### src/rtl/timing_loop_nco.sv
// PI loop filter plus phase-accumulator NCO closing the symbol-timing loop.
// Optional freeze input enabled by TIMING_LOOP_FREEZE_EN.
module timing_loop_nco #(
  parameter int SamplesPerSymbol = 4,
  parameter int ErrorLengthBits  = 25,
  parameter int PhaseLengthBits  = 32,
  parameter int KpShift          = 8,
  parameter int KiShift          = 16
) (
  input  logic                              clk,
  input  logic                              rst,
`ifdef TIMING_LOOP_FREEZE_EN
  input  logic                              freeze,
`endif
  input  logic signed [ErrorLengthBits-1:0] error,
  input  logic                              error_valid,
  output logic                              error_ready,
  input  logic                              sample_strobe,
  output logic                              trigger,
  output logic signed [PhaseLengthBits-1:0] control,
  output logic                              control_valid
);

  localparam int P = PhaseLengthBits;
  localparam int E = ErrorLengthBits;
  localparam int NomLsb = P - $clog2(SamplesPerSymbol);

  localparam logic [P-1:0] NOM =
    {{(P-1){1'b0}}, 1'b1} << NomLsb;
  localparam logic [P:0] HALF = {2'b00, NOM[P-1:1]};
  localparam logic signed [P:0] LIM_HI_W =
    $signed(HALF - {{P{1'b0}}, 1'b1});
  localparam logic signed [P:0] LIM_LO_W = -$signed(HALF);
  localparam logic signed [P-1:0] LIM_HI = LIM_HI_W[P-1:0];
  localparam logic signed [P-1:0] LIM_LO = LIM_LO_W[P-1:0];

  typedef enum logic [1:0] {
    IDLE,
    SCALE,
    UPDATE
  } state_e;

  state_e state_q, state_d;

  logic signed [E-1:0] err_q, err_d;
  logic signed [P-1:0] prop_q, prop_d;
  logic signed [P-1:0] inc_q, inc_d;
  logic signed [P-1:0] integ_q, integ_d;
  logic signed [P-1:0] ctrl_q, ctrl_d;
  logic                cvalid_q, cvalid_d;
  logic                ready_q, ready_d;
  logic [P-1:0]        phase_q;
  logic                trig_q;
  logic                frz;
  logic                accept;
  logic signed [P-1:0] err_ext;
  logic signed [P-1:0] prop_eff;
  logic [P:0]          nco_sum;

`ifdef TIMING_LOOP_FREEZE_EN
  assign frz = freeze;
`else
  assign frz = 1'b0;
`endif

  // Sums are formed one bit wide so saturation never sees a wrapped value.
  function automatic logic signed [P-1:0] sat_add(
    input logic signed [P-1:0] a,
    input logic signed [P-1:0] b
  );
    logic signed [P:0] s;
    s = $signed({a[P-1], a}) + $signed({b[P-1], b});
    if (s > LIM_HI_W)
      return LIM_HI;
    else if (s < LIM_LO_W)
      return LIM_LO;
    else
      return s[P-1:0];
  endfunction

  assign accept   = error_valid && ready_q;
  assign err_ext  = {{(P-E){err_q[E-1]}}, err_q};
  assign prop_eff = frz ? '0 : prop_q;

  always_comb begin
    state_d  = state_q;
    ready_d  = 1'b0;
    err_d    = err_q;
    prop_d   = prop_q;
    inc_d    = inc_q;
    integ_d  = integ_q;
    ctrl_d   = ctrl_q;
    cvalid_d = 1'b0;
    unique case (state_q)
      IDLE: begin
        if (accept) begin
          err_d   = error;
          state_d = SCALE;
        end else begin
          ready_d = 1'b1;
        end
      end
      SCALE: begin
        prop_d  = err_ext >>> KpShift;
        inc_d   = err_ext >>> KiShift;
        state_d = UPDATE;
      end
      UPDATE: begin
        integ_d  = frz ? integ_q : sat_add(integ_q, inc_q);
        ctrl_d   = sat_add(prop_eff, integ_d);
        cvalid_d = 1'b1;
        ready_d  = 1'b1;
        state_d  = IDLE;
      end
      default: begin
        state_d = IDLE;
      end
    endcase
  end

  always_ff @(posedge clk or negedge rst) begin
    if (!rst) begin
      state_q  <= IDLE;
      err_q    <= '0;
      prop_q   <= '0;
      inc_q    <= '0;
      integ_q  <= '0;
      ctrl_q   <= '0;
      cvalid_q <= 1'b0;
      ready_q  <= 1'b0;
    end else begin
      state_q  <= state_d;
      err_q    <= err_d;
      prop_q   <= prop_d;
      inc_q    <= inc_d;
      integ_q  <= integ_d;
      ctrl_q   <= ctrl_d;
      cvalid_q <= cvalid_d;
      ready_q  <= ready_d;
    end
  end

  // Step stays in [NOM/2, 3*NOM/2), so the unsigned P+1 sum cannot overflow.
  assign nco_sum = {1'b0, phase_q} + {1'b0, NOM}
                 + {ctrl_q[P-1], ctrl_q};

  always_ff @(posedge clk or negedge rst) begin
    if (!rst) begin
      phase_q <= '0;
      trig_q  <= 1'b0;
    end else if (sample_strobe) begin
      phase_q <= nco_sum[P-1:0];
      trig_q  <= nco_sum[P];
    end else begin
      trig_q  <= 1'b0;
    end
  end

  assign error_ready   = ready_q;
  assign trigger       = trig_q;
  assign control       = ctrl_q;
  assign control_valid = cvalid_q;

endmodule

### config.mk
export PLATFORM = ihp-sg13g2
export DESIGN_NAME = timing_loop_nco
export DESIGN_NICKNAME = d
export VERILOG_FILES = /design/src/rtl/timing_loop_nco.sv
export SDC_FILE = /design/constraint.sdc
export NUM_CORES = 1
export LEC_CHECK = 0
export BUFFER_PORTS_ARGS = -buffer_cell sg13g2_buf_2
export CORE_ASPECT_RATIO = 1.5
export CORE_MARGIN = 20
export CORE_UTILIZATION = 60
export DETAILED_ROUTE_END_ITERATION = 12
export GPL_TIMING_DRIVEN = 0
export PLACE_DENSITY = 0.82
export SYNTH_ARGS = -nofsm -noshare
export SYNTH_HDL_FRONTEND = slang
export SYNTH_SLANG_ARGS = --single-unit
### constraint.sdc
create_clock -name clk -period 3.84 [get_ports clk]
set_input_delay 0 -clock clk [delete_from_list [all_inputs] [get_ports clk]]
set_output_delay 0 -clock clk [all_outputs]
set_load 0.03 [all_outputs]
==> results of run 1 <==
[cells in the final DEF, fill, tap and decap left out, drive strengths merged]
| cell | n |
|---|---|
| and4 | 7 |
| nand4 | 25 |
| inv | 77 |
| a221oi | 36 |
| or3 | 9 |
| or4 | 7 |
| nand2 | 145 |
| xnor2 | 115 |
| or2 | 31 |
| xor2 | 20 |
| nand3b | 8 |
| nand3 | 46 |
| a22oi | 48 |
| a21o | 37 |
| nor2b | 20 |
| nand2b | 39 |
| mux2 | 36 |
| o21ai | 148 |
| dfrbpq | 131 |
| dlygate4sd3 | 19 |
| and3 | 17 |
| and2 | 45 |
| a21oi | 77 |
| nor4 | 18 |
| nor2 | 101 |
| nor3 | 42 |
| buf | 407 |
[cells by family after synthesis]
kind of cell,after synthesis,synth area share [%]
compound gates,346,18.62
xor+xnor,135,10.23
simple gates,560,25.79
mux,36,3.409
buf+inv,198,8.466
flops,131,33.49
[layer usage]
layer   global-route usage (%)  vias to the layer above  share of wire (%)  wire [microns]
Metal1                       -                     5564                  -               -
Metal2                   35.43                     5360                 48           23430
Metal3                   16.68                      990                 36           17490
Metal4                   3.297                       29                 16            7868
Metal5                       0                        -               0.34             167
[cells in the mapped netlist (all sizes together)]
library cell	count
o21ai	148
or4	7
nand3	46
xnor2	115
nand3b	8
a21o	37
a221oi	36
buf	124
nand2	145
a22oi	48
and3	17
and4	7
nor2b	20
mux2	36
nand2b	39
or2	31
xor2	20
a21oi	77
nor2	101
nor4	18
or3	9
nand4	25
and2	45
dfrbpq	131
inv	74
nor3	42
[what timing repair did]
action	CTS	global route
hold buffers	19	0
setup buffers	67	44
setup endpoints to repair	30	32
gates cloned	0	0
resized for setup	57	44
hold endpoints to repair	20	0
pin swaps	39	51
[cell type report]
cell class              count  area [sq um]  area share [%]
multi-input cells        1077         11250           48.23
flip-flops and latches    131          6423           27.54
repair buffers            263          2602           11.15
clock buffers              49          1504           6.448
plain buffers             114          1114           4.776
inverters                  74         415.5           1.781
clock inverters             3         16.33         0.07001
[critical path: cells and delay by family, from the launching register on]
family | cells | cell delay [ps]
compound gates | 10 | 1560
buf+inv | 12 | 1190
simple gates | 6 | 770
flops | 1 | 190
[state kept, by name, indices dropped and copies added, names as in the netlist]
signal         count
err_q             17
trigger            1
integ_q           30
prop_q            17
control_valid      1
phase_q           32
state_q            2
error_ready        1
control           30
[worst max-delay path by stage]
stage | startpoint | to | slack (ps)
finish | prop_q[16] | control[12] | -20
global route | prop_q[16] | control[12] | -260
CTS | integ_q[5] | control[17] | 7
detailed placement | prop_q[12] | control[12] | -960
global placement | prop_q[12] | control[25] | -220
floorplan | integ_q[4] | control[25] | 560
[through the flow]
stage	hold WS (ps)	setup TNS, ps
2_1_floorplan	97.01	0
5_1_grt	160.7	-5236
6_report	171.2	-77.52
4_1_cts	157.9	0
3_5_place_dp	189.9	-24010
3_3_place_gp	187.7	-4730
==> flow_summary.yaml, run 1 <==
outcome:
  outcome: "finished with violations"
  violations: "max-fanout violations, negative setup slack"
timing:
  drv_slew: 0
  drv_fanout: 1
  fmax_mhz: 258.9
  setup_viol: 9
  period_share_pct: 100.6
  min_period_ps: 3863
  fin_skew_ps: 8.590
  grt_setup_unrepaired: "yes"
  finalHoldViolations: 0
  tightest_slew_ps: 429.6
  slew_headroom_pct: 82.87
  setup_ws_ps: -22.65
worst_setup_path:
  rr_endpoint: "control[12]"
  path_common_cell: "a221oi_1"
  worstPathRequired_ps: 4070
  timing.rr.start: "prop_q[16]"
  r2r_cells: 28
  crit_path_max_incr_delay_ps: 270
  criticalPathCategory: "flop to flop"
  rrSetupSlack_ps: -20
  critPathMaxFanout: 8
  cp-start-kind: "flop"
  cp.arrival_ps: 4090
  endpoint_kind: "flop"
  crit_path_top_delay_cell: "a221oi_1"
synth:
  synth_top_area_share_pct: 33.49
  postSynthCellCount: 1406
  yosys-top-cells-area: "dfrbpq_1 (33%), xnor2_1 (8.7%), o21ai_1 (7.0%)"
  ys_types: 36
  syn_avg_cell_area_sq_um: 13.63
  synth-seq-area-share_pct: 33.49
  synthesis.nets: 1435
  synth_top_area_cell: "dfrbpq_1"
  ys_ff_latch: 131
  synth_warnings: 1
  synth_area_sq_um: 19160
drt:
  antenna_left: 0
  vias: 11943
  viasPerCell: 6.980
  routed_wl_mm: 48.96
  drt-wirelength-per-cell_microns: 28.61
  drt-pass1-iter-count: 5
  drt_iter0_drc: 1161
  drc_errors: 0
grt:
  antenna_found_initial: 0
  grt_pass1_wl_mm: 72.91
  grt-ovfl-total: 0
  grt_max_degree: 17
  grt_pass1_vias: 10765
  grt_usage_pct: 13.23
floorplanning:
  initial_core_util_pct: 61.15
  dieArea_sq_um: 48130
  ioPinCount: 64
  die_h_microns: 258.9
  die_x_microns: 185.9
  num_rows: 57
  core_sq_um: 31340
  nWellTaps: 0
clocking:
  numCtsBuffers: 49
  clock_path_buffers: 3
  cts_tree: "done"
  clkTransAtPathRegs_ps: 30
  clock_sinks: 131
  cts-root-buf: "buf_8"
  clock_latency_ps: 370
  h-tree-depth: 5
run:
  cap_viol_max_count: 0
cells_and_area:
  diodes: 0
  nNetsFinal: 1739
  stdcell_area_sq_um: 23330
  syn_to_final_growth_pct: 21.73
  post-route-util_pct: 74.44
  drive_gt1_share_pct: 12.51
  n_fill_cell: 1344
  stdcell_count: 1711
placed_design:
  placed_cells: 1546
  place.gp.congestion: 0.5191
  pre_cts_ws_ps: -961.7
  port_buffers: 54
  dpl.hpwl_mm: 35.12
  dpl-instance-area_sq_um: 20280
min_path:
  hold_class: "input port to asynchronous set/reset pin"
Power of run 1 is left out: the tool's default activity adds up to more than one toggle a clock period on the data nets, which glitch-free logic cannot reach.
==> run 2: changes to the inputs <==
- CORE_ASPECT_RATIO: 1.5 -> not set
- GPL_TIMING_DRIVEN: 0 -> 1
- MAX_ROUTING_LAYER: not set -> Metal4
==> flow_summary.yaml, run 2 (same netlist as run 1, synthesis figures left out) <==
cells_and_area:
  syn_to_final_growth_pct: 12.54
  largest_reg_flops: 32
  mostFrequentLayoutCells: "o21ai_1 (148), nand2_1 (144), dfrbpq_1 (131), buf_1 (131), xnor2_1 (115)"
  stdcell_area_sq_um: 21560
  post-route-util_pct: 69.64
  top_register: "phase_q"
  drive_gt1_share_pct: 8.771
  multiInputGateArea_sq_um: 11150
  nNetsFinal: 1590
  n_fill_cell: 1477
  seq_area_sq_um: 6418
  layout_commonest_cell: "o21ai_1"
  diodes: 0
grt:
  grt_max_degree: 17
  grt_pass1_vias: 10087
  grt_pass1_wl_mm: 64.52
  grt_usage_pct: 15.52
  grt-ovfl-total: 0
  antenna_found_initial: 0
clocking:
  clock_path_buffers: 3
  h-tree-depth: 5
  numCtsBuffers: 49
  clock_sinks: 131
  cts_tree: "done"
  clock_latency_ps: 370
  clkTransAtPathRegs_ps: 20
  cts-root-buf: "buf_8"
timing:
  drv_slew: 0
  tns_ps: 0
  min_period_ps: 3749
  drv_fanout: 1
  setup_viol: 0
  finalHoldViolations: 0
  period_share_pct: 97.62
  fin_skew_ps: 9.513
  slew_headroom_pct: 83.67
  fmax_mhz: 266.8
  tightest_slew_ps: 409.6
  setup_ws_ps: 91.37
worst_setup_path:
  timing.rr.start: "prop_q[16]"
  endpoint_kind: "flop"
  worstPathRequired_ps: 4100
  criticalPathCategory: "flop to flop"
  critPathMaxFanout: 8
  crit_start: "prop_q[16]"
  cp.arrival_ps: 4000
  cp-start-kind: "flop"
floorplanning:
  dieArea_sq_um: 47830
  die_x_microns: 218.7
  initial_core_util_pct: 61.88
  core_sq_um: 30960
  ioPinCount: 64
  die_h_microns: 218.7
  nWellTaps: 0
  num_rows: 46
placed_design:
  place.gp.congestion: 0.6465
  dpl.hpwl_mm: 30.09
  dpl-instance-area_sq_um: 19540
  port_buffers: 55
  pre_cts_ws_ps: 132.8
drt:
  viasPerCell: 6.745
  antenna_left: 0
  vias: 10536
  drt-wirelength-per-cell_microns: 26.26
  drt_iter0_drc: 786
  drc_errors: 0
  drt-pass1-iter-count: 4
  routed_wl_mm: 41.01
min_path:
  hold_class: "input port to flop"
  worstHoldStart: "error[14]"
outcome:
  violations: "max-fanout violations"
  outcome: "finished with violations"
run:
  cap_viol_max_count: 0
-- run 2: cell types whose count changed in the layout (fill, tap and decap cells not counted), moves of 4 or more --
| cell | previous run | this run |
|---|---|---|
| buf_8 | 49 | 35 |
| buf_4 | 10 | 6 |
| a21oi_1 | 65 | 75 |
| buf_16 | 24 | 16 |
| buf_2 | 93 | 65 |
| dlygate4sd3_1 | 19 | 24 |
| buf_1 | 231 | 131 |
| a21oi_2 | 12 | 2 |
-- run 2: what timing repair did --
action                                 4_1_cts  5_1_grt
hold buffers                                24        0
gates resized for setup                      0       11
setup buffers                                0        9
endpoints found under the hold margin       24        0
setup endpoints to repair                    0       30
-- run 2: worst max-delay path, stage by stage (launching register included) --
cell and delay (ps):
dfrbpq_1 230, buf_4 140, nand2b_1 100, nand3b_1 170, a221oi_1 210, and2_1 150, a221oi_1 110, buf_1 110
o21ai_1 170, a21o_2 170, or2_2 160, buf_2 130, buf_1 130, nand3_1 130, a221oi_1 220, nor4_2 110
nor2_1 110, a21o_1 160, a221oi_1 80, buf_2 120, nor4_2 190, buf_4 180, buf_1 90, nor2_1 40
mux2_1 110, or2_1 100
-- run 2: worst paths after layout --
path	slack, ps	cells after the start	to
min in group asynchronous	270	2	control_valid
hold / removal	190	3	err_q[14]
setup / recovery	90	25	control[23]
setup reg to reg	90	25	control[23]
hold reg to reg	270	1	phase_q[31]
max in group asynchronous	2580	6	phase_q[6]
-- run 2: through the flow --
stage                     hold WS [ps]  cells
after floorplan                  97.01   1406
after global placement           187.6   1477
after detailed placement         191.2   1477
after CTS                        159.2   1553
after global routing             166.2   1562
final                            186.9   1562
-- run 2: routing by layer --
metal	vias up	wire length [microns]	GRT usage (%)	part of all wire, %
Metal5	-	0	-	0
Metal4	0	2920	0.3407	7.1
Metal3	510	18070	17.64	44
Metal2	4783	20020	27.96	49
Metal1	5243	-	-	-
-- run 2: cell type report --
| type | instances | share of cell area, % |
|---|---|---|
| clock buffer | 49 | 6.975 |
| clock inverter | 3 | 0.07573 |
| inverter | 74 | 1.876 |
| multi-input combinational | 1077 | 51.73 |
| sequential | 131 | 29.76 |
| timing repair buffer | 228 | 9.584 |
Power of run 2 is left out for the same reason.
==> run 3: changes to the inputs <==
- CORE_UTILIZATION: 60 -> 57
- PLACE_DENSITY: 0.82 -> 0.81
- clock period: 3.84 -> 3.1 ns (I/O delays scaled with it)
==> flow_summary.yaml, run 3 (same netlist as run 1, synthesis figures left out) <==
outcome:
  outcome: "finished with violations"
  violations: "max-fanout violations, negative setup slack"
clocking:
  clock_path_buffers: 3
  numCtsBuffers: 49
  cts-root-buf: "buf_8"
  clock_sinks: 131
  clkTransAtPathRegs_ps: 30
  h-tree-depth: 5
  cts_tree: "done"
  clock_latency_ps: 390
timing:
  fin_skew_ps: 33.89
  tightest_slew_ps: 467.9
  period_share_pct: 116.0
  finalHoldViolations: 0
  setup_ws_ps: -496.8
  grt_setup_unrepaired: "yes"
  slew_headroom_pct: 81.34
  drv_fanout: 1
  fmax_mhz: 278.0
  min_period_ps: 3597
  setup_viol: 30
  drv_slew: 0
floorplanning:
  nWellTaps: 0
  num_rows: 47
  die_h_microns: 223.4
  core_sq_um: 32490
  initial_core_util_pct: 58.98
  die_x_microns: 223.4
  ioPinCount: 64
  dieArea_sq_um: 49890
worst_setup_path:
  cp.arrival_ps: 3830
  endpoint_kind: "flop"
  path_delay_family: "compound AO/OA/AOI/OAI gates"
  cp-start-kind: "flop"
  critPathMaxFanout: 8
  crit_path_top_delay_cell: "a221oi_1"
  crit_path_max_incr_delay_ps: 230
  path_buf_inv: 9
  path_common_cell: "buf_2"
  criticalPathCategory: "flop to flop"
  worstPathRequired_ps: 3340
cells_and_area:
  nNetsFinal: 1907
  largest_reg_flops: 32
  diodes: 0
  post-route-util_pct: 74.79
  mostFrequentLayoutCells: "buf_1 (407), o21ai_1 (148), nand2_1 (143)"
  layout_commonest_cell: "buf_1"
  top_register: "phase_q"
  drive_gt1_share_pct: 11.81
  n_fill_cell: 1373
  syn_to_final_growth_pct: 26.81
drt:
  drt_iter0_drc: 1077
  viasPerCell: 6.573
  drt-wirelength-per-cell_microns: 25.28
  vias: 12351
  antenna_left: 0
  routed_wl_mm: 47.51
  drt-pass1-iter-count: 5
  drc_errors: 0
grt:
  grt_pass1_wl_mm: 72.73
  grt_pass1_vias: 11416
  grt-ovfl-total: 0
  antenna_found_initial: 0
  grt_max_degree: 17
  grt_usage_pct: 16.56
min_path:
  hold_class: "input port to flop"
run:
  cap_viol_max_count: 0
placed_design:
  port_buffers: 55
  place.gp.congestion: 0.7219
  dpl.hpwl_mm: 33.36
## run 3: changes by cell type in the layout (fill, tap and decap cells not counted), sizes merged
cell         delta
dlygate4sd3     -2
buf           +319
## run 3: per-stage QoR
step / TNS [ps] / worst slack, ps / hold slack (ps) / instance area (sq um) / instances
final: -12650 / -496.8 / 164.4 / 24300 / 1879
after detailed placement: -11200 / -420.3 / 189.2 / 21310 / 1710
after floorplan: -1415 / -127.4 / 97.01 / 19180 / 1406
after global placement: -7929 / -320.5 / 187.9 / 21310 / 1710
after CTS: -4695 / -223.5 / 141.1 / 23790 / 1835
after global routing: -20020 / -723.2 / 90.97 / 24300 / 1879
## run 3: layout make-up
type                            instances  area (sq um)  area share, %
Multi-Input combinational cell       1077         11360          46.74
Clock inverter                          3         16.33        0.06720
Sequential cell                       131          6430          26.46
Timing Repair Buffer                  545          4585          18.87
Clock buffer                           49          1504          6.190
Inverter                               74         406.4          1.673
## run 3: worst min-delay path, stage by stage
cell and delay, ps:
dlygate4sd3_1 340, buf_2 70, mux2_1 80
## run 3: path summary, 6_finish.rpt
kind | startpoint | to | slack [ps] | cells after the start
worst max-delay path | integ_q[4] | control[10] | -500 | 26
worst min-delay path | error[21] | err_q[21] | 160 | 3
worst max register to register | integ_q[4] | control[10] | -500 | 26
worst min register to register | err_q[24] | prop_q[16] | 280 | 2
max in group asynchronous | rst | err_q[13] | 1840 | 6
min in group asynchronous | rst | integ_q[25] | 240 | 2
## run 3: layer usage
layer | wire, microns | track usage (%)
Metal5 | 0 | -
Metal4 | 5386 | 1.176
Metal3 | 19750 | 18.02
Metal2 | 22370 | 30.06
## run 3: timing repair
action	4_1_cts	5_1_grt
setup buffers	51	47
resized for setup	40	38
hold buffers	22	0
endpoints found under the setup margin	34	37
pin swaps	41	51
hold endpoints to repair	27	0
Power of run 3 is left out for the same reason.
